The PDK used here is IHP SG13G2 with a modified .lib file: the timing, capacitance and power values were changed, while the .lef, .gds and wire RC files are unchanged. All results below are for the modified .lib, and differ from what the original PDK gives.

**config.mk**
```make
export PLATFORM = ihp-sg13g2
export DESIGN_NAME = controler_afisaj
export DESIGN_NICKNAME = d
export VERILOG_FILES = /design/src/rtl/controler_afisaj.sv
export SDC_FILE = /design/constraint.sdc
export NUM_CORES = 1
export LEC_CHECK = 0
export ABC_AREA = 1
export BUFFER_PORTS_ARGS = -buffer_cell sg13g2_buf_2
export CAP_MARGIN = 25
export CELL_PAD_IN_SITES_DETAIL_PLACEMENT = 2
export CELL_PAD_IN_SITES_GLOBAL_PLACEMENT = 2
export CORE_ASPECT_RATIO = 0.9
export CORE_MARGIN = 20
export CORE_UTILIZATION = 40
export DETAILED_ROUTE_END_ITERATION = 10
export GPL_TIMING_DRIVEN = 0
export LIB_FILES = /design/modified/sg13g2_stdcell_typ_1p20V_25C.lib
export PLACE_DENSITY = 0.8
export SLEW_MARGIN = 15
export SYNTH_ARGS = -nofsm -noshare
export SYNTH_HDL_FRONTEND = slang
export SYNTH_SLANG_ARGS = --single-unit
```
**constraint.sdc**
```tcl
create_clock -name clock -period 1.1 [get_ports clock]
set_input_delay 0.165 -clock clock [delete_from_list [all_inputs] [get_ports clock]]
set_output_delay 0.165 -clock clock [all_outputs]
set_load 0.03 [all_outputs]
```
**src/rtl/controler_afisaj.sv**
```systemverilog
// Display sequencing controller for the line-follower car: arbitrates stop/turn/timer
// ownership of the 4-digit display, generates blink and scan timing, and runs the 00-99 s timer.
module controler_afisaj #(
  parameter int SCAN_DIV    = 50000,
  parameter int SEC_DIV     = 50000000,
  parameter int BLINK_DIV   = 12500000,
  parameter int HOLD_HALVES = 4
) (
  input  logic       clock,
  input  logic       reset_n,
  input  logic       cerere_stanga,
  input  logic       cerere_dreapta,
  input  logic       cerere_stop,
  input  logic       run_en,
  input  logic       clear_timer,
  output logic       scan_en,
  output logic       semnal_stanga,
  output logic       semnal_dreapta,
  output logic       stop,
  output logic [3:0] cifra_zeci,
  output logic [3:0] cifra_unitati,
  output logic [1:0] stare
);

  localparam int SCAN_W  = (SCAN_DIV  > 1) ? $clog2(SCAN_DIV)  : 1;
  localparam int SEC_W   = (SEC_DIV   > 1) ? $clog2(SEC_DIV)   : 1;
  localparam int BLINK_W = (BLINK_DIV > 1) ? $clog2(BLINK_DIV) : 1;
  localparam int HOLD_W  = (HOLD_HALVES > 0) ? $clog2(HOLD_HALVES + 1) : 1;

  localparam logic [SCAN_W-1:0]  SCAN_LAST  = SCAN_W'(SCAN_DIV - 1);
  localparam logic [SEC_W-1:0]   SEC_LAST   = SEC_W'(SEC_DIV - 1);
  localparam logic [BLINK_W-1:0] BLINK_LAST = BLINK_W'(BLINK_DIV - 1);
  localparam logic [HOLD_W-1:0]  HOLD_INIT  = HOLD_W'(HOLD_HALVES);

  typedef enum logic [1:0] {
    S_TIMER  = 2'b00,
    S_TURN_L = 2'b01,
    S_TURN_R = 2'b10,
    S_STOP   = 2'b11
  } state_t;

  state_t              r_state, w_state_nxt;
  logic [BLINK_W-1:0]  r_blink_cnt, w_blink_cnt_nxt;
  logic                r_phase, w_phase_nxt;
  logic [HOLD_W-1:0]   r_hold, w_hold_nxt;
  logic [SCAN_W-1:0]   r_scan_cnt;
  logic [SEC_W-1:0]    r_pre;
  logic [3:0]          r_zeci, r_unit;

  logic w_req_l, w_req_r, w_half_end, w_sec_run, w_sec_tick;

  // Both requests high is treated the same as no request.
  assign w_req_l    = cerere_stanga & ~cerere_dreapta;
  assign w_req_r    = cerere_dreapta & ~cerere_stanga;
  assign w_half_end = (r_blink_cnt == BLINK_LAST);

  always_comb begin
    w_state_nxt     = r_state;
    w_hold_nxt      = r_hold;
    w_blink_cnt_nxt = '0;
    w_phase_nxt     = 1'b1;

    if (cerere_stop) begin
      w_state_nxt = S_STOP;
    end else begin
      case (r_state)
        S_STOP: begin
          if (w_req_l)      w_state_nxt = S_TURN_L;
          else if (w_req_r) w_state_nxt = S_TURN_R;
          else              w_state_nxt = S_TIMER;
        end
        S_TIMER: begin
          if (w_req_l)      w_state_nxt = S_TURN_L;
          else if (w_req_r) w_state_nxt = S_TURN_R;
        end
        S_TURN_L: begin
          if (w_req_r)      w_state_nxt = S_TURN_R;
          else if (w_req_l) w_hold_nxt  = HOLD_INIT;
          else if (w_half_end) begin
            if (r_hold <= HOLD_W'(1)) w_state_nxt = S_TIMER;
            else                      w_hold_nxt  = r_hold - HOLD_W'(1);
          end
        end
        S_TURN_R: begin
          if (w_req_l)      w_state_nxt = S_TURN_L;
          else if (w_req_r) w_hold_nxt  = HOLD_INIT;
          else if (w_half_end) begin
            if (r_hold <= HOLD_W'(1)) w_state_nxt = S_TIMER;
            else                      w_hold_nxt  = r_hold - HOLD_W'(1);
          end
        end
        default: w_state_nxt = S_TIMER;
      endcase
    end

    // Entering a turn state restarts blink at phase 1 with a full hold.
    if (w_state_nxt == S_TURN_L || w_state_nxt == S_TURN_R) begin
      if (w_state_nxt != r_state) begin
        w_hold_nxt = HOLD_INIT;
      end else if (w_half_end) begin
        w_phase_nxt = ~r_phase;
      end else begin
        w_blink_cnt_nxt = r_blink_cnt + BLINK_W'(1);
        w_phase_nxt     = r_phase;
      end
    end else begin
      w_hold_nxt = '0;
    end
  end

  always_ff @(posedge clock) begin
    if (!reset_n) begin
      r_state     <= S_TIMER;
      r_blink_cnt <= '0;
      r_phase     <= 1'b1;
      r_hold      <= '0;
    end else begin
      r_state     <= w_state_nxt;
      r_blink_cnt <= w_blink_cnt_nxt;
      r_phase     <= w_phase_nxt;
      r_hold      <= w_hold_nxt;
    end
  end

  always_ff @(posedge clock) begin
    if (!reset_n || r_scan_cnt == SCAN_LAST) r_scan_cnt <= '0;
    else                                     r_scan_cnt <= r_scan_cnt + SCAN_W'(1);
  end

  // The timer freezes while the display shows STOP.
  assign w_sec_run  = run_en && (r_state != S_STOP);
  assign w_sec_tick = w_sec_run && (r_pre == SEC_LAST);

  always_ff @(posedge clock) begin
    if (!reset_n || clear_timer) begin
      r_pre  <= '0;
      r_zeci <= 4'd0;
      r_unit <= 4'd0;
    end else if (w_sec_tick) begin
      r_pre <= '0;
      if (r_unit == 4'd9) begin
        r_unit <= 4'd0;
        r_zeci <= (r_zeci == 4'd9) ? 4'd0 : r_zeci + 4'd1;
      end else begin
        r_unit <= r_unit + 4'd1;
      end
    end else if (w_sec_run) begin
      r_pre <= r_pre + SEC_W'(1);
    end
  end

  assign scan_en        = (r_scan_cnt == SCAN_LAST);
  assign semnal_stanga  = (r_state == S_TURN_L) & r_phase;
  assign semnal_dreapta = (r_state == S_TURN_R) & r_phase;
  assign stop           = (r_state == S_STOP);
  assign cifra_zeci     = r_zeci;
  assign cifra_unitati  = r_unit;
  assign stare          = r_state;

endmodule

```
**ihp-sg13g2_excerpts/config.mk**
```make
# Excerpt of ihp-sg13g2/config.mk
# The design's config.mk overrides what is set with ?=.
export DONT_USE_CELLS += \
sg13g2_lgcp_1 \
sg13g2_sighold \
sg13g2_slgcp_1 \
sg13g2_dfrbp_2
export IO_PLACER_V ?= Metal2
export IO_PLACER_H ?= Metal3
export MIN_ROUTING_LAYER    ?= Metal2
export MAX_ROUTING_LAYER    ?= Metal5
```
**ihp-sg13g2_excerpts/tech.lef**
```lef
# Excerpt of ihp-sg13g2/lef/sg13g2_tech.lef
LAYER Metal2
  TYPE ROUTING ;
  DIRECTION VERTICAL ;
  PITCH 0.48 ;
  WIDTH 0.20 ;
END Metal2
LAYER Metal3
  TYPE ROUTING ;
  DIRECTION HORIZONTAL ;
  PITCH 0.42 ;
  WIDTH 0.20 ;
END Metal3
LAYER Metal4
  TYPE ROUTING ;
  DIRECTION VERTICAL ;
  PITCH 0.48 ;
  WIDTH 0.20 ;
END Metal4
LAYER Metal5
  TYPE ROUTING ;
  DIRECTION HORIZONTAL ;
  PITCH 0.42 ;
  WIDTH 0.20 ;
END Metal5
# Excerpt of ihp-sg13g2/lef/sg13g2_stdcell.lef
SITE CoreSite
  CLASS CORE ;
  SIZE 0.48 BY 3.78 ;
END CoreSite
```
**ihp-sg13g2_excerpts/setRC.tcl**
```tcl
# Excerpt of ihp-sg13g2/setRC.tcl
# Resistance in kohm and capacitance in pF, per um of wire. Final timing uses extracted values instead.
set_layer_rc -layer Metal2 -resistance 2.53519E-03 -capacitance 1.69121E-04
set_layer_rc -layer Metal3 -resistance 1.54329E-03 -capacitance 1.82832E-04
set_layer_rc -layer Metal4 -resistance 6.31424E-04 -capacitance 1.66454E-04
set_layer_rc -layer Metal5 -resistance 6.84051E-04 -capacitance 8.57431E-05
set_wire_rc -signal -resistance 2.07259E-03 -capacitance 1.73072E-04
set_wire_rc -clock -resistance 2.48603E-03 -capacitance 1.44812E-04
```
**ihp-sg13g2_excerpts/modified/cells.lib**
```liberty
/* modified .lib: these are not the original PDK's values */
/* Excerpt of the modified library that the flow read. Cells: for some kinds of gate, the type with
   the most instances after synthesis (run 1). It also covers part of the worst setup path after
   synthesis (run 1). Some of that path's arcs have their delay table, with only the index points
   near the path's slews and loads. The other tables are samples, cut to their first index points.
   Everything else is left out. */
/* /design/modified/sg13g2_stdcell_typ_1p20V_25C.lib (modified) */
library (sg13g2_stdcell_typ_1p20V_25C) {
  delay_model : table_lookup;
  capacitive_load_unit (1,pf);
  leakage_power_unit : "1pW";
  time_unit : "1ns";
  voltage_unit : "1V";
  nom_voltage : 1.2;
  power_lut_template (POWER_7x7ds1) {
    variable_1 : input_transition_time;
    variable_2 : total_output_net_capacitance;
  }
  lu_table_template (TIMING_DELAY_7x7ds1) {
    variable_1 : input_net_transition;
    variable_2 : total_output_net_capacitance;
  }
  power_lut_template (passive_POWER_7x1ds1) {
    variable_1 : input_transition_time;
  }
  cell (sg13g2_a21oi_1) {
    area : 9.072;
    cell_leakage_power : 285.048;
    pin (Y) {
      direction : "output";
      function : "!((A1*A2)+B1)";
      max_capacitance : 0.3;
      timing () {
        related_pin : "A1";
        timing_sense : negative_unate;
        timing_type : combinational;
        cell_rise (TIMING_DELAY_7x7ds1) {
          index_1 ("0.0186, 0.0966, 0.174");
          index_2 ("0.001, 0.0234");
          values ( \
            "0.0351826, 0.134027", \
            "0.0544859, 0.158371", \
            "0.0650524, 0.178839" \
          );
        }
      }
    }
    pin (A1) {
      direction : "input";
      capacitance : 0.00322489;
      rise_capacitance : 0.00319493;
      fall_capacitance : 0.00325485;
    }
    pin (A2) {
      direction : "input";
      capacitance : 0.00326295;
      rise_capacitance : 0.00331253;
      fall_capacitance : 0.00321338;
    }
    pin (B1) {
      direction : "input";
      capacitance : 0.00307977;
      rise_capacitance : 0.00315522;
      fall_capacitance : 0.00300434;
    }
  }
  cell (sg13g2_and3_1) {
    area : 12.7008;
    cell_leakage_power : 214.127;
    pin (X) {
      direction : "output";
      function : "(A*B*C)";
      max_capacitance : 0.3;
      timing () {
        related_pin : "A";
        timing_sense : positive_unate;
        timing_type : combinational;
        cell_rise (TIMING_DELAY_7x7ds1) {
          index_1 ("0.0186, 0.0966, 0.174");
          index_2 ("0.001, 0.0234, 0.039");
          values ( \
            "0.0809104, 0.148957, 0.188524", \
            "0.10953, 0.178036, 0.217862", \
            "0.130364, 0.200252, 0.240097" \
          );
        }
      }
    }
    pin (A) {
      direction : "input";
      capacitance : 0.00327108;
      rise_capacitance : 0.00326189;
      fall_capacitance : 0.00328025;
    }
    pin (B) {
      direction : "input";
      capacitance : 0.00324359;
      rise_capacitance : 0.00329792;
      fall_capacitance : 0.00318925;
    }
    pin (C) {
      direction : "input";
      capacitance : 0.003254;
      rise_capacitance : 0.00332383;
      fall_capacitance : 0.00318417;
    }
  }
  cell (sg13g2_buf_2) {
    area : 9.072;
    cell_leakage_power : 205.146;
    pin (X) {
      direction : "output";
      function : "A";
      max_capacitance : 0.6;
    }
    pin (A) {
      direction : "input";
      capacitance : 0.00337885;
      rise_capacitance : 0.00343527;
      fall_capacitance : 0.00332242;
    }
  }
  cell (sg13g2_buf_4) {
    area : 14.5152;
    pin (X) {
      direction : "output";
      function : "A";
      max_capacitance : 1.2;
      timing () {
        related_pin : "A";
        timing_sense : positive_unate;
        timing_type : combinational;
        cell_fall (TIMING_DELAY_7x7ds1) {
          index_1 ("0.0186, 0.0966");
          index_2 ("0.001, 0.0936");
          values ( \
            "0.0443357, 0.0899187", \
            "0.07089, 0.117189" \
          );
        }
      }
    }
    pin (A) {
      direction : "input";
      capacitance : 0.00477577;
      rise_capacitance : 0.00497837;
      fall_capacitance : 0.00457319;
    }
  }
  cell (sg13g2_dfrbpq_1) {
    area : 48.9888;
    cell_leakage_power : 689.197;
    pin (Q) {
      direction : "output";
      function : "IQ";
      max_capacitance : 0.3;
      timing () {
        related_pin : "CLK";
        timing_sense : non_unate;
        timing_type : rising_edge;
        cell_fall (TIMING_DELAY_7x7ds1) {
          index_1 ("0.0186, 0.0966");
          index_2 ("0.039, 0.0648");
          values ( \
            "0.180361, 0.222636", \
            "0.208386, 0.250639" \
          );
        }
      }
    }
    pin (CLK) {
      direction : "input";
      capacitance : 0.00249271;
      rise_capacitance : 0.00267242;
      fall_capacitance : 0.00228306;
      internal_power () {
        rise_power (passive_POWER_7x1ds1) {
          index_1 ("0.0186, 0.0966, 0.174");
          values ( \
            "0.0156865, 0.0151379, 0.0151754" \
          );
        }
      }
    }
    pin (D) {
      direction : "input";
      capacitance : 0.00127766;
      rise_capacitance : 0.00126858;
      fall_capacitance : 0.00128675;
    }
    pin (RESET_B) {
      direction : "input";
      capacitance : 0.00457799;
      rise_capacitance : 0.00458693;
      fall_capacitance : 0.00457054;
    }
    ff (IQ,IQN) {
      clear : "RESET_B'";
      clocked_on : "CLK";
      next_state : "D";
    }
  }
  cell (sg13g2_inv_1) {
    area : 5.4432;
    cell_leakage_power : 144.907;
    pin (Y) {
      direction : "output";
      function : "!(A)";
      max_capacitance : 0.3;
      internal_power () {
        related_pin : "A";
        rise_power (POWER_7x7ds1) {
          index_1 ("0.0186, 0.0966, 0.174");
          index_2 ("0.001, 0.0234");
          values ( \
            "0.00238384, 0.00306547", \
            "0.00238313, 0.00268603", \
            "0.0026712, 0.00259859" \
          );
        }
      }
    }
    pin (A) {
      direction : "input";
      capacitance : 0.00263805;
      rise_capacitance : 0.00268566;
      fall_capacitance : 0.00259045;
    }
  }
  cell (sg13g2_inv_2) {
    area : 7.2576;
    pin (Y) {
      direction : "output";
      function : "!(A)";
      max_capacitance : 0.6;
      timing () {
        related_pin : "A";
        timing_sense : negative_unate;
        timing_type : combinational;
        cell_rise (TIMING_DELAY_7x7ds1) {
          index_1 ("0.0186, 0.0966");
          index_2 ("0.001, 0.0468, 0.078");
          values ( \
            "0.0169877, 0.080087, 0.121172", \
            "0.0319803, 0.12038, 0.163112" \
          );
        }
      }
    }
    pin (A) {
      direction : "input";
      capacitance : 0.00522089;
      rise_capacitance : 0.00531429;
      fall_capacitance : 0.00512748;
    }
  }
  cell (sg13g2_nand2_1) {
    area : 7.2576;
    cell_leakage_power : 129.993;
    pin (Y) {
      direction : "output";
      function : "!(A*B)";
      max_capacitance : 0.3;
    }
    pin (A) {
      direction : "input";
      capacitance : 0.00323224;
      rise_capacitance : 0.00327896;
      fall_capacitance : 0.00318553;
    }
    pin (B) {
      direction : "input";
      capacitance : 0.00333549;
      rise_capacitance : 0.00346755;
      fall_capacitance : 0.00320342;
    }
  }
  cell (sg13g2_nand2_2) {
    area : 10.8864;
    pin (Y) {
      direction : "output";
      function : "!(A*B)";
      max_capacitance : 0.6;
      timing () {
        related_pin : "A";
        timing_sense : negative_unate;
        timing_type : combinational;
        cell_rise (TIMING_DELAY_7x7ds1) {
          index_1 ("0.0186, 0.0966");
          index_2 ("0.001, 0.0468");
          values ( \
            "0.0159469, 0.0676206", \
            "0.0303981, 0.100895" \
          );
        }
      }
    }
    pin (A) {
      direction : "input";
      capacitance : 0.00626261;
      rise_capacitance : 0.00636633;
      fall_capacitance : 0.00615891;
    }
    pin (B) {
      direction : "input";
      capacitance : 0.00639871;
      rise_capacitance : 0.00666659;
      fall_capacitance : 0.00613082;
    }
  }
  cell (sg13g2_nor2_1) {
    area : 7.2576;
    cell_leakage_power : 121.068;
    pin (Y) {
      direction : "output";
      function : "!(A+B)";
      max_capacitance : 0.3;
      internal_power () {
        related_pin : "B";
        rise_power (POWER_7x7ds1) {
          index_1 ("0.0186, 0.0966");
          index_2 ("0.001, 0.0234, 0.039");
          values ( \
            "0.00386465, 0.0045875, 0.00459184", \
            "0.00372033, 0.00414927, 0.00421072" \
          );
        }
      }
    }
    pin (A) {
      direction : "input";
      capacitance : 0.00331434;
      rise_capacitance : 0.00328328;
      fall_capacitance : 0.00334541;
    }
    pin (B) {
      direction : "input";
      capacitance : 0.00318178;
      rise_capacitance : 0.00326212;
      fall_capacitance : 0.00310142;
    }
  }
  cell (sg13g2_nor2_2) {
    area : 10.8864;
    pin (Y) {
      direction : "output";
      function : "!(A+B)";
      max_capacitance : 0.3;
      timing () {
        related_pin : "B";
        timing_sense : negative_unate;
        timing_type : combinational;
        cell_rise (TIMING_DELAY_7x7ds1) {
          index_1 ("0.0186, 0.0966, 0.174");
          index_2 ("0.001, 0.0234, 0.039");
          values ( \
            "0.0220532, 0.0705152, 0.102932", \
            "0.0366253, 0.0946018, 0.127747", \
            "0.0441237, 0.114745, 0.150822" \
          );
        }
      }
    }
    pin (A) {
      direction : "input";
      capacitance : 0.00632562;
      rise_capacitance : 0.00627578;
      fall_capacitance : 0.00637545;
    }
    pin (B) {
      direction : "input";
      capacitance : 0.00610871;
      rise_capacitance : 0.00626872;
      fall_capacitance : 0.00594869;
    }
  }
  cell (sg13g2_o21ai_1) {
    area : 9.072;
    cell_leakage_power : 309.002;
    pin (Y) {
      direction : "output";
      function : "!((A1+A2)*B1)";
      max_capacitance : 0.3;
      timing () {
        related_pin : "A1";
        timing_sense : negative_unate;
        timing_type : combinational;
        cell_fall (TIMING_DELAY_7x7ds1) {
          index_1 ("0.0186, 0.0966, 0.174");
          index_2 ("0.001, 0.0234");
          values ( \
            "0.0398547, 0.12159", \
            "0.0629625, 0.151837", \
            "0.077302, 0.177416" \
          );
        }
      }
    }
    pin (A1) {
      direction : "input";
      capacitance : 0.00323669;
      rise_capacitance : 0.00332561;
      fall_capacitance : 0.00314776;
    }
    pin (A2) {
      direction : "input";
      capacitance : 0.00320698;
      rise_capacitance : 0.00338644;
      fall_capacitance : 0.00302751;
    }
    pin (B1) {
      direction : "input";
      capacitance : 0.00308124;
      rise_capacitance : 0.00316764;
      fall_capacitance : 0.00299485;
    }
  }
  cell (sg13g2_or2_1) {
    area : 9.072;
    cell_leakage_power : 242.428;
    pin (X) {
      direction : "output";
      function : "(A+B)";
      max_capacitance : 0.3;
      timing () {
        related_pin : "A";
        timing_sense : positive_unate;
        timing_type : combinational;
        cell_rise (TIMING_DELAY_7x7ds1) {
          index_1 ("0.0186, 0.0966");
          index_2 ("0.001, 0.0234");
          values ( \
            "0.032129, 0.0697344", \
            "0.0533123, 0.091216" \
          );
        }
      }
    }
    pin (A) {
      direction : "input";
      capacitance : 0.00316;
      rise_capacitance : 0.0031479;
      fall_capacitance : 0.00317208;
    }
    pin (B) {
      direction : "input";
      capacitance : 0.00294031;
      rise_capacitance : 0.00300667;
      fall_capacitance : 0.00287395;
    }
  }
  cell (sg13g2_tiehi) {
    area : 7.2576;
    cell_leakage_power : 121.358;
    pin (L_HI) {
      direction : "output";
      function : "1";
    }
  }
  cell (sg13g2_xnor2_1) {
    area : 14.5152;
    cell_leakage_power : 418.749;
    pin (Y) {
      direction : "output";
      function : "!(A^B)";
      max_capacitance : 0.3;
      timing () {
        related_pin : "A";
        timing_sense : non_unate;
        timing_type : combinational;
        cell_rise (TIMING_DELAY_7x7ds1) {
          index_1 ("0.0186, 0.0966");
          index_2 ("0.001, 0.0234");
          values ( \
            "0.055484, 0.190143", \
            "0.0835766, 0.222955" \
          );
        }
      }
    }
    pin (A) {
      direction : "input";
      capacitance : 0.00612775;
      rise_capacitance : 0.00616393;
      fall_capacitance : 0.00609157;
    }
    pin (B) {
      direction : "input";
      capacitance : 0.00554626;
      rise_capacitance : 0.00556947;
      fall_capacitance : 0.00552304;
    }
  }
}
```
# results with the modified .lib
# Cells and area after synthesis (run 1), for the excerpt's cell types
[synth_cell_usage] cell="nor2_1" count=120 area_um2=870.9
[synth_cell_usage] cell="dfrbpq_1" count=80 area_um2=3919.1
[synth_cell_usage] cell="inv_1" count=68 area_um2=370.1
[synth_cell_usage] cell="nand2_1" count=46 area_um2=333.8
[synth_cell_usage] cell="a21oi_1" count=13 area_um2=117.9
[synth_cell_usage] cell="nand2_2" count=11 area_um2=119.8
[synth_cell_usage] cell="inv_2" count=8 area_um2=58.1
[synth_cell_usage] cell="xnor2_1" count=7 area_um2=101.6
[synth_cell_usage] cell="o21ai_1" count=7 area_um2=63.5
[synth_cell_usage] cell="nor2_2" count=5 area_um2=54.4
[synth_cell_usage] cell="buf_2" count=3 area_um2=27.2
[synth_cell_usage] cell="buf_4" count=2 area_um2=29.0
[synth_cell_usage] cell="and3_1" count=2 area_um2=25.4
[synth_cell_usage] cell="or2_1" count=1 area_um2=9.1
[synth_cell_usage] cell="tiehi" count=1 area_um2=7.3
[synth_cell_usage] cell="types not in the excerpt (13)" count=175 area_um2=1801.7
[synth_cell_usage] cell="total" count=549 area_um2=7909.0

# Cell delays on the worst setup path before layout (run 1)
# Ideal clock, no wire load.
[synth_launch] path_kind="reg2reg" launch_clk_at_ns=0.0000
[synth_path_arcs] cell="dfrbpq_1" arc="CLK->Q" edge_in_out="rise->fall" input_slew_ns=0.0000 load_cap_pF=0.0626 cell_delay_ns=0.2124
[synth_path_arcs] cell="inv_8" arc="A->Y" edge_in_out="fall->rise" input_slew_ns=0.1446 load_cap_pF=0.0166 cell_delay_ns=0.0415
[synth_path_arcs] cell="o21ai_1" arc="A1->Y" edge_in_out="rise->fall" input_slew_ns=0.0345 load_cap_pF=0.0046 cell_delay_ns=0.0578
[synth_path_arcs] cell="buf_4" arc="A->X" edge_in_out="fall->fall" input_slew_ns=0.0416 load_cap_pF=0.0242 cell_delay_ns=0.0636
[synth_path_arcs] cell="nor2_2" arc="B->Y" edge_in_out="fall->rise" input_slew_ns=0.0241 load_cap_pF=0.0130 cell_delay_ns=0.0494
[synth_path_arcs] cell="nand3_1" arc="A->Y" edge_in_out="rise->fall" input_slew_ns=0.0548 load_cap_pF=0.0051 cell_delay_ns=0.0638
[synth_path_arcs] cell="inv_2" arc="A->Y" edge_in_out="fall->rise" input_slew_ns=0.0563 load_cap_pF=0.0129 cell_delay_ns=0.0438
[synth_path_arcs] cell="nand2_2" arc="A->Y" edge_in_out="rise->fall" input_slew_ns=0.0379 load_cap_pF=0.0116 cell_delay_ns=0.0448
[synth_path_arcs] cell="nor3_2" arc="C->Y" edge_in_out="fall->rise" input_slew_ns=0.0386 load_cap_pF=0.0123 cell_delay_ns=0.0736
[synth_path_arcs] cell="nand3_1" arc="A->Y" edge_in_out="rise->fall" input_slew_ns=0.0814 load_cap_pF=0.0140 cell_delay_ns=0.1162
[synth_path_arcs] cell="nor3_2" arc="C->Y" edge_in_out="fall->rise" input_slew_ns=0.1114 load_cap_pF=0.0162 cell_delay_ns=0.1022
[synth_path_arcs] cell="nand2_2" arc="A->Y" edge_in_out="rise->fall" input_slew_ns=0.1040 load_cap_pF=0.0093 cell_delay_ns=0.0564
[synth_path_arcs] cell="nand2_2" arc="A->Y" edge_in_out="fall->rise" input_slew_ns=0.0425 load_cap_pF=0.0030 cell_delay_ns=0.0228
[synth_path_arcs] cell="nor2b_2" arc="B_N->Y" edge_in_out="rise->rise" input_slew_ns=0.0192 load_cap_pF=0.0013 cell_delay_ns=0.0565
[synth_path_end] arrival_time_ns=1.0048 t_required_ns=1.0143 slack_ns=0.0095

# results with the modified .lib
==> run metrics, run 1 <==
violated checks fanout limit, setup timing; Via Count between 4000 and 5000; max incr delay on CP 0.15 ns; Worst path top cell family by delay simple AND/OR/NAND/NOR gates; Final Max Tran Viols 0; H-tree Lvls 4; cell mode on critical path nand3_1; Max-Slew Margin vs Limit 0.919; Placer Congestion 0.487; most common cell in the synthesized netlist nor2_1; DRT Wirelength 26900 um; Seq cells post-synth 80; # DRC 0; Yosys top cell area share 0.496; xor/xnor share of the synthesized area 0.0128; Clock Path Buffers 2; skew final about 0.016 ns; Via density 6.10; Synth area leaders dfrbpq_1 50%, nor2_1 11%, nor3_1 7.3%, inv_1 4.7%, nand2_1 4.2%; Compound-Gate Fraction of Synth Area 0.0229; max cap viols 0; critical path startpoint category flop; total power per unit cell area a little over 900 nW/um^2; Final WS setup -0.276 ns; Boundary Pins 21; First-pass DRT Iterations 4; CP Cell Sequence nand3_1, nor2_2, buf_2, nand3_1, buf_1, nor2_1, buf_1, buf_4, nand3_1, xnor2_1, nor3_2; first-pass GRT wire length roughly 30000 um; Critical Path Fanout Max 8; dpl hpwl 11700 um; WL/cell 33.5 um; CTS tree done; Ys Warns 1; Power Total 10.3 mW; Worst Setup End Kind flop; Die Area 32600 sq um; post-synth cell types 28; cell taking the most area after synthesis dfrbpq_1; clock root buffer buf_8; sequential-to-total area share from yosys stat 0.496; drt initial violations approximately 300; Initial Util 0.416; largest family of logic cells by synthesized area simple AND/OR/NAND/NOR gates; synth cell count leaders 120 x nor2_1, 80 x dfrbpq_1, 68 x inv_1; Main synth FF type dfrbpq_1; Finish-stage setup viols 67; Nets 812; die height between 150 and 200 um; worst skew pair latency 0.24 ns; pin count of the biggest net entering global routing 17; Area growth syn-to-layout 43.3%; Sum Neg Setup Slack -8.24 ns; CTS clk-pin slew, worst paths ~0.020 ns; Final ANT Viol Nets 0; fmax between 700 and 800 MHz; RSZ-0062 raised after global routing true; Rows 34; Mapped Area 7910 sq um; share of layout cells above drive strength 1 0.306; core outline area 19000 sq um; initial antenna violation count 0; Critical-path top delay cell dfrbpq_1; worst slew pin tran 0.203 ns; vias in the first global route approximately 4700; Tmin final roughly 1.4 ns; Total GRT Usage 0.0805; Leak Pwr 1020 nW; Die Span X 188 um; tap cells 0; CTS sink count 80; period utilization 1.25; Final Hold Viols 0; CTS Buf Count 17; Min-Delay Path Class in -> reg; grt ovf 0; max-fanout violation count 1; Port Buf Inserts 20; WP data arrival 1.51 ns; Simple-Gate Fraction of Synth Area 0.400; status complete, but fails checks; Cells after Synth between 500 and 600; Max IR drop VDD 0.0222 V; Mapped Avg Cell Area around 14 sq um; CP Class reg -> reg; antenna diode count 0; post-synthesis mux area share 0; WP buf/inv 4; Worst EP required between 1 and 1.5 ns
-- power by group --
| group | total [mW] | internal, mW | switching [mW] |
|---|---|---|---|
| registers | 5.65 | 5.64 | 0.0118 |
| clock network | 4.27 | 3.12 | 1.15 |
| logic | 0.415 | 0.196 | 0.219 |
-- registers in the layout, indices dropped and copies added (netlist names) --
| signal | flops |
|---|---|
| r_pre | 26 |
| cifra_unitati | 4 |
| r_hold | 3 |
| r_phase | 1 |
| r_scan_cnt | 16 |
| stare | 2 |
| cifra_zeci | 4 |
| r_blink_cnt | 24 |
-- cells in the final DEF (no fill, tap or decap) --
cell type | Yosys | routed
inv_1 | 68 | 59
and2_1 | 1 | 1
buf_2 | 3 | 38
inv_4 | 2 | 6
a21oi_2 | 0 | 3
buf_8 | 0 | 14
nand2_1 | 46 | 34
dfrbpq_1 | 80 | 62
dfrbpq_2 | 0 | 18
inv_8 | 1 | 1
tiehi | 1 | 80
nand3b_1 | 3 | 3
nand2_2 | 11 | 23
and3_1 | 2 | 2
nor2_2 | 5 | 28
nor4_1 | 10 | 6
or2_1 | 1 | 1
buf_1 | 2 | 108
nand2b_1 | 1 | 1
o21ai_1 | 7 | 7
xnor2_1 | 7 | 7
nor3_2 | 11 | 51
nand3_1 | 28 | 28
buf_16 | 0 | 19
nor2_1 | 120 | 97
a21oi_1 | 13 | 10
nor2b_2 | 21 | 25
nor2b_1 | 20 | 16
buf_4 | 2 | 3
nor3_1 | 64 | 24
nand4_1 | 11 | 11
inv_2 | 8 | 13
nor4_2 | 0 | 4
-- timing repair --
action	in CTS	in global routing
pin swaps	32	41
endpoints found under the setup margin	62	69
gates resized for setup	68	101
setup buffers	168	65
hold buffers	0	0
cloned	0	0
-- through the flow --
stage	area (sq um)	hold WS, ns	setup WS [ns]	std cells	util
6_report	11300	0.0884	-0.276	803	0.596
5_1_grt	11300	0.0809	-0.339	803	0.596
4_1_cts	10400	0.0796	-0.102	761	0.549
3_5_place_dp	8710	0.202	-0.391	654	0.458
3_3_place_gp	8660	0.198	-0.219	648	0.456
2_1_floorplan	8480	0.187	0.00954	628	-
-- cell type report --
cell class	count	area, sq um
multi-input cells	382	3940
inverters	79	499
flip-flops and latches	80	3950
clock buffers	17	749
tie cells	80	581
plain buffers	7	109
repair buffers	158	1510
fillers	1143	7670
-- per-layer routing --
metal | vias to the layer above | wire (um) | GRT usage | part of all wire
Metal1 | 2264 | - | - | -
Metal2 | 2473 | 16100 | 0.213 | 0.60
Metal3 | 151 | 9830 | 0.119 | 0.36
Metal4 | 8 | 973 | 0.000681 | 0.036
Metal5 | - | 29 | 0 | 0.0011
-- cells by family after synthesis --
logic type / count (synthesis)
buf+inv: 86
compound gates: 20
other cells: 1
simple gates: 355
flops: 80
xor+xnor: 7
-- worst min-delay path: stages --
cell and delay, ns:
buf_2 0.05, nand2_2 0.04, nor2_1 0.03
-- worst paths after layout --
kind	depth (start not counted)	to	slack, ns	start
max	11	r_hold[0]	-0.28	r_blink_cnt[12]
min	3	r_hold[2]	0.09	reset_n
max reg2reg	11	r_hold[0]	-0.28	r_blink_cnt[12]
min reg2reg	2	cifra_unitati[3]	0.23	cifra_unitati[3]
No activity file was read; power rests on OpenSTA's default activity.
==> run 2: changes to the inputs <==
--- a/config.mk
+++ b/config.mk
@@ -5,17 +5,17 @@
 export SDC_FILE = /design/constraint.sdc
 export NUM_CORES = 1
 export LEC_CHECK = 0
-export ABC_AREA = 1
 export BUFFER_PORTS_ARGS = -buffer_cell sg13g2_buf_2
 export CAP_MARGIN = 25
 export CELL_PAD_IN_SITES_DETAIL_PLACEMENT = 2
 export CELL_PAD_IN_SITES_GLOBAL_PLACEMENT = 2
 export CORE_ASPECT_RATIO = 0.9
 export CORE_MARGIN = 20
-export CORE_UTILIZATION = 40
+export CORE_UTILIZATION = 42
 export DETAILED_ROUTE_END_ITERATION = 10
 export GPL_TIMING_DRIVEN = 0
 export LIB_FILES = /design/modified/sg13g2_stdcell_typ_1p20V_25C.lib
+export MAX_ROUTING_LAYER = Metal4
 export PLACE_DENSITY = 0.8
 export SLEW_MARGIN = 15
 export SYNTH_ARGS = -nofsm -noshare
# results with the modified .lib
==> run metrics, run 2 <==
status complete, but fails checks; violated checks fanout limit, setup timing; Cells after Synth 457 (-17%); drt initial violations 104 (-65%); Port Buf Inserts 20 (unchanged); Placed Cells 564 (-14%); clock root buffer buf_8; antenna diode count 0 (unchanged); grt ovf 0 (unchanged); CTS tree done; Hold Crit Start clear_timer; Mapped Area 7730 sq um (-2.3%); H-tree Lvls 4 (unchanged); Simple-Gate Fraction of Synth Area 0.281 (-0.118); Clock Path Buffers 2 (unchanged); cell taking the most area after synthesis dfrbpq_1; Ys Warns 1 (unchanged); Main synth FF type dfrbpq_1; Area growth syn-to-layout 30.3%; Final ANT Viol Nets 0 (unchanged); WL Metal2 9020 um (-44%); worst slew pin tran 0.189 ns (-0.0144 ns); Mapped Avg Cell Area 16.9 sq um (+17%); Sw Share 0.119 (-0.0144); Biggest register r_pre; Psw 1.20 mW (-13%); Min-Delay Path Class in -> reg; worst skew pair latency 0.22 ns (-0.02 ns); Finish-stage setup viols 10 (-85%); Tmin final 1.11 ns (-0.263 ns); Synth area leaders dfrbpq_1 51%, xor2_1 7.5%, nor2_1 6.5%, xnor2_1 4.7%, nand4_1 3.8%; WL Metal3 6600 um (-33%); WP data arrival 1.25 ns (-0.26 ns); max-fanout violation count 1 (unchanged); Die Span X 183 um (-2.8%); commonest non-fill, non-tap cell in the layout tiehi; Seq pwr share 0.560 (+0.013); first-pass GRT wire length 24700 um (-20%); RR Endpoint r_blink_cnt[23]; post-layout util 0.566 (-0.0302); fin cells 636 (-21%); Final WS setup -0.0129 ns (+0.263 ns); R2R Setup Slk -0.01 ns (+0.26 ns); tap cells 0 (unchanged); Die Area 30900 sq um (-5.4%); Max-Slew Margin vs Limit 0.925 (+0.00573); post-place setup slack -0.375 ns (+0.0153 ns); post-place instance area 8540 sq um (-1.9%); Boundary Pins 21 (unchanged); WL/cell 24.7 um (-26%); Worst Hold Depth 3 (unchanged); critical path startpoint category flop; Worst Setup End Kind flop; Critical Path Fanout Max 6 (-2); First-pass DRT Iterations 4 (unchanged); die height 169 um (-2.7%); most frequent cells in the layout 80 x tiehi, 70 x dfrbpq_1, 67 x nor2_1; Via density 5.53 (-9.4%); top layer in use Metal4; Worst EP required 1.24 ns (about the same); Rows 33 (-2.9%); CTS sink count 80 (unchanged); Via Count 3514 (-28%); Design Area, Final 10100 sq um (-11%); Total GRT Usage 0.0961 (+0.0157); Largest regs r_pre (26), r_blink_cnt (24), r_scan_cnt (16); Leak Pwr 1020 nW (about the same); number of flip-flops under the largest register name 26 (unchanged); Nets 645 (-21%); Yosys top cell area share 0.507 (+0.0115); Metal4 routed wirelength 92 um (-91%); share of layout cells above drive strength 1 0.190 (-0.116); CTS clk-pin slew, worst paths 0.02 ns (about the same); core outline area 17800 sq um (-6.4%); dpl hpwl 10600 um (-9.6%); Combinational Power Share 0.029 (-0.011); Compound-Gate Fraction of Synth Area 0.0483 (+0.0254); max cap viols 0 (unchanged); P_int 8.89 mW (-0.73%); skew final 0.00331 ns (-0.0129 ns); vias in the first global route 3832 (-18%); final hold slack 0.127 ns (+0.0385 ns); synth cell count leaders 80 x dfrbpq_1, 69 x nor2_1, 40 x xor2_1; sequential-to-total area share from yosys stat 0.507 (+0.0115); DRT Wirelength 15700 um (-42%); # DRC 0 (unchanged); initial antenna violation count 0 (unchanged); Initial Util 0.435 (+0.0184); r2r startpoint r_blink_cnt[3]; Max IR drop VDD 0.0296 V (+33%); Final Hold Viols 0 (unchanged); pin count of the biggest net entering global routing 17 (unchanged); xor/xnor share of the synthesized area 0.122 (+0.109); post-synth cell types 33 (+18%); worst reg2reg path depth 9 (-2); largest family of logic cells by synthesized area simple AND/OR/NAND/NOR gates; Placer Congestion 0.591 (+21%); period utilization 1.01 (-0.239); Hold Path End cifra_unitati[1]; most common cell in the synthesized netlist dfrbpq_1; RSZ-0062 raised after global routing true; total power per unit cell area 1000 nW/um^2 (+9.9%); Final Max Tran Viols 0 (unchanged); Seq cells post-synth 80 (unchanged); fmax 899 MHz (+24%); Clock power frac 0.411 (-0.002); CTS Buf Count 17 (unchanged); CP Class reg -> reg; post-synthesis mux area share 0.00235 (+0.00235)
==> run 2: changes by cell type after synthesis, sizes merged, moves of 12 or more <==
cell   change
inv       -63
nor2      -46
nand2     -30
and2      +12
nand4     +16
nor3      -64
nor2b     -30
xnor2     +18
xor2      +40
==> run 2: power groups by stage <==
stage	clock network, mW	logic, mW	registers (mW)
floorplan	0	0.173	5.69
global placement	0	0.235	5.68
detailed placement	0	0.249	5.68
CTS	4.21	0.282	5.65
global route	4.31	0.323	5.65
finish	4.15	0.294	5.65
==> run 2: kinds of logic (layout without fill, tap and decap cells) <==
| logic type | count (synthesis) | count (layout) |
|---|---|---|
| compound gates | 40 | 40 |
| xor+xnor | 65 | 65 |
| buf+inv | 34 | 134 |
| flops | 80 | 80 |
| mux | 1 | 1 |
| other cells | 1 | 80 |
| simple gates | 236 | 236 |
==> run 2: per-layer routing <==
metal,global-route usage,vias to the layer above
Metal3,0.107,16
Metal5,-,-
Metal2,0.178,1605
Metal4,0,0
Metal1,-,1893
==> run 2: worst max path at each step <==
stage	startpoint	end	slack, ns	depth (start not counted)
after floorplan	r_blink_cnt[0]	r_blink_cnt[16]	0.05	9
after global placement	r_blink_cnt[0]	r_blink_cnt[16]	-0.12	9
after detailed placement	r_blink_cnt[0]	r_blink_cnt[9]	-0.38	10
after CTS	r_blink_cnt[0]	r_blink_cnt[16]	-0.03	11
after global routing	r_blink_cnt[3]	r_blink_cnt[23]	-0.09	9
final	r_blink_cnt[3]	r_blink_cnt[23]	-0.01	9
==> run 2: area by class of cell <==
cell class / count / area [sq um]
clock buffer: 17 / 749
buffer: 16 / 191
multi-input combinational: 342 / 3640
inverter: 16 / 87.1
timing repair buffer: 85 / 885
fill: 1071 / 7710
sequential: 80 / 3940
tie: 80 / 581
==> run 2: metrics by stage <==
stage | TNS, ns | total power, mW
detailed placement | -12.51 | 5.93
global placement | -4.61 | 5.92
global route | -2.10 | 10.3
floorplan | 0 | 5.86
finish | -0.0792 | 10.1
CTS | -0.211 | 10.1
==> run 2: critical path: stages, from the launching register on <==
cell,delay [ns]
dfrbpq_2,0.13
and4_1,0.15
buf_4,0.07
buf_1,0.05
nand4_1,0.16
nor4_2,0.10
buf_2,0.10
nand4_1,0.10
xor2_1,0.13
nor2_1,0.04
==> run 2: repair_timing <==
item	4_1_cts	5_1_grt
pin swaps	27	28
gates resized for setup	31	34
setup buffers	30	27
hold buffers	0	0
setup endpoints to repair	61	57
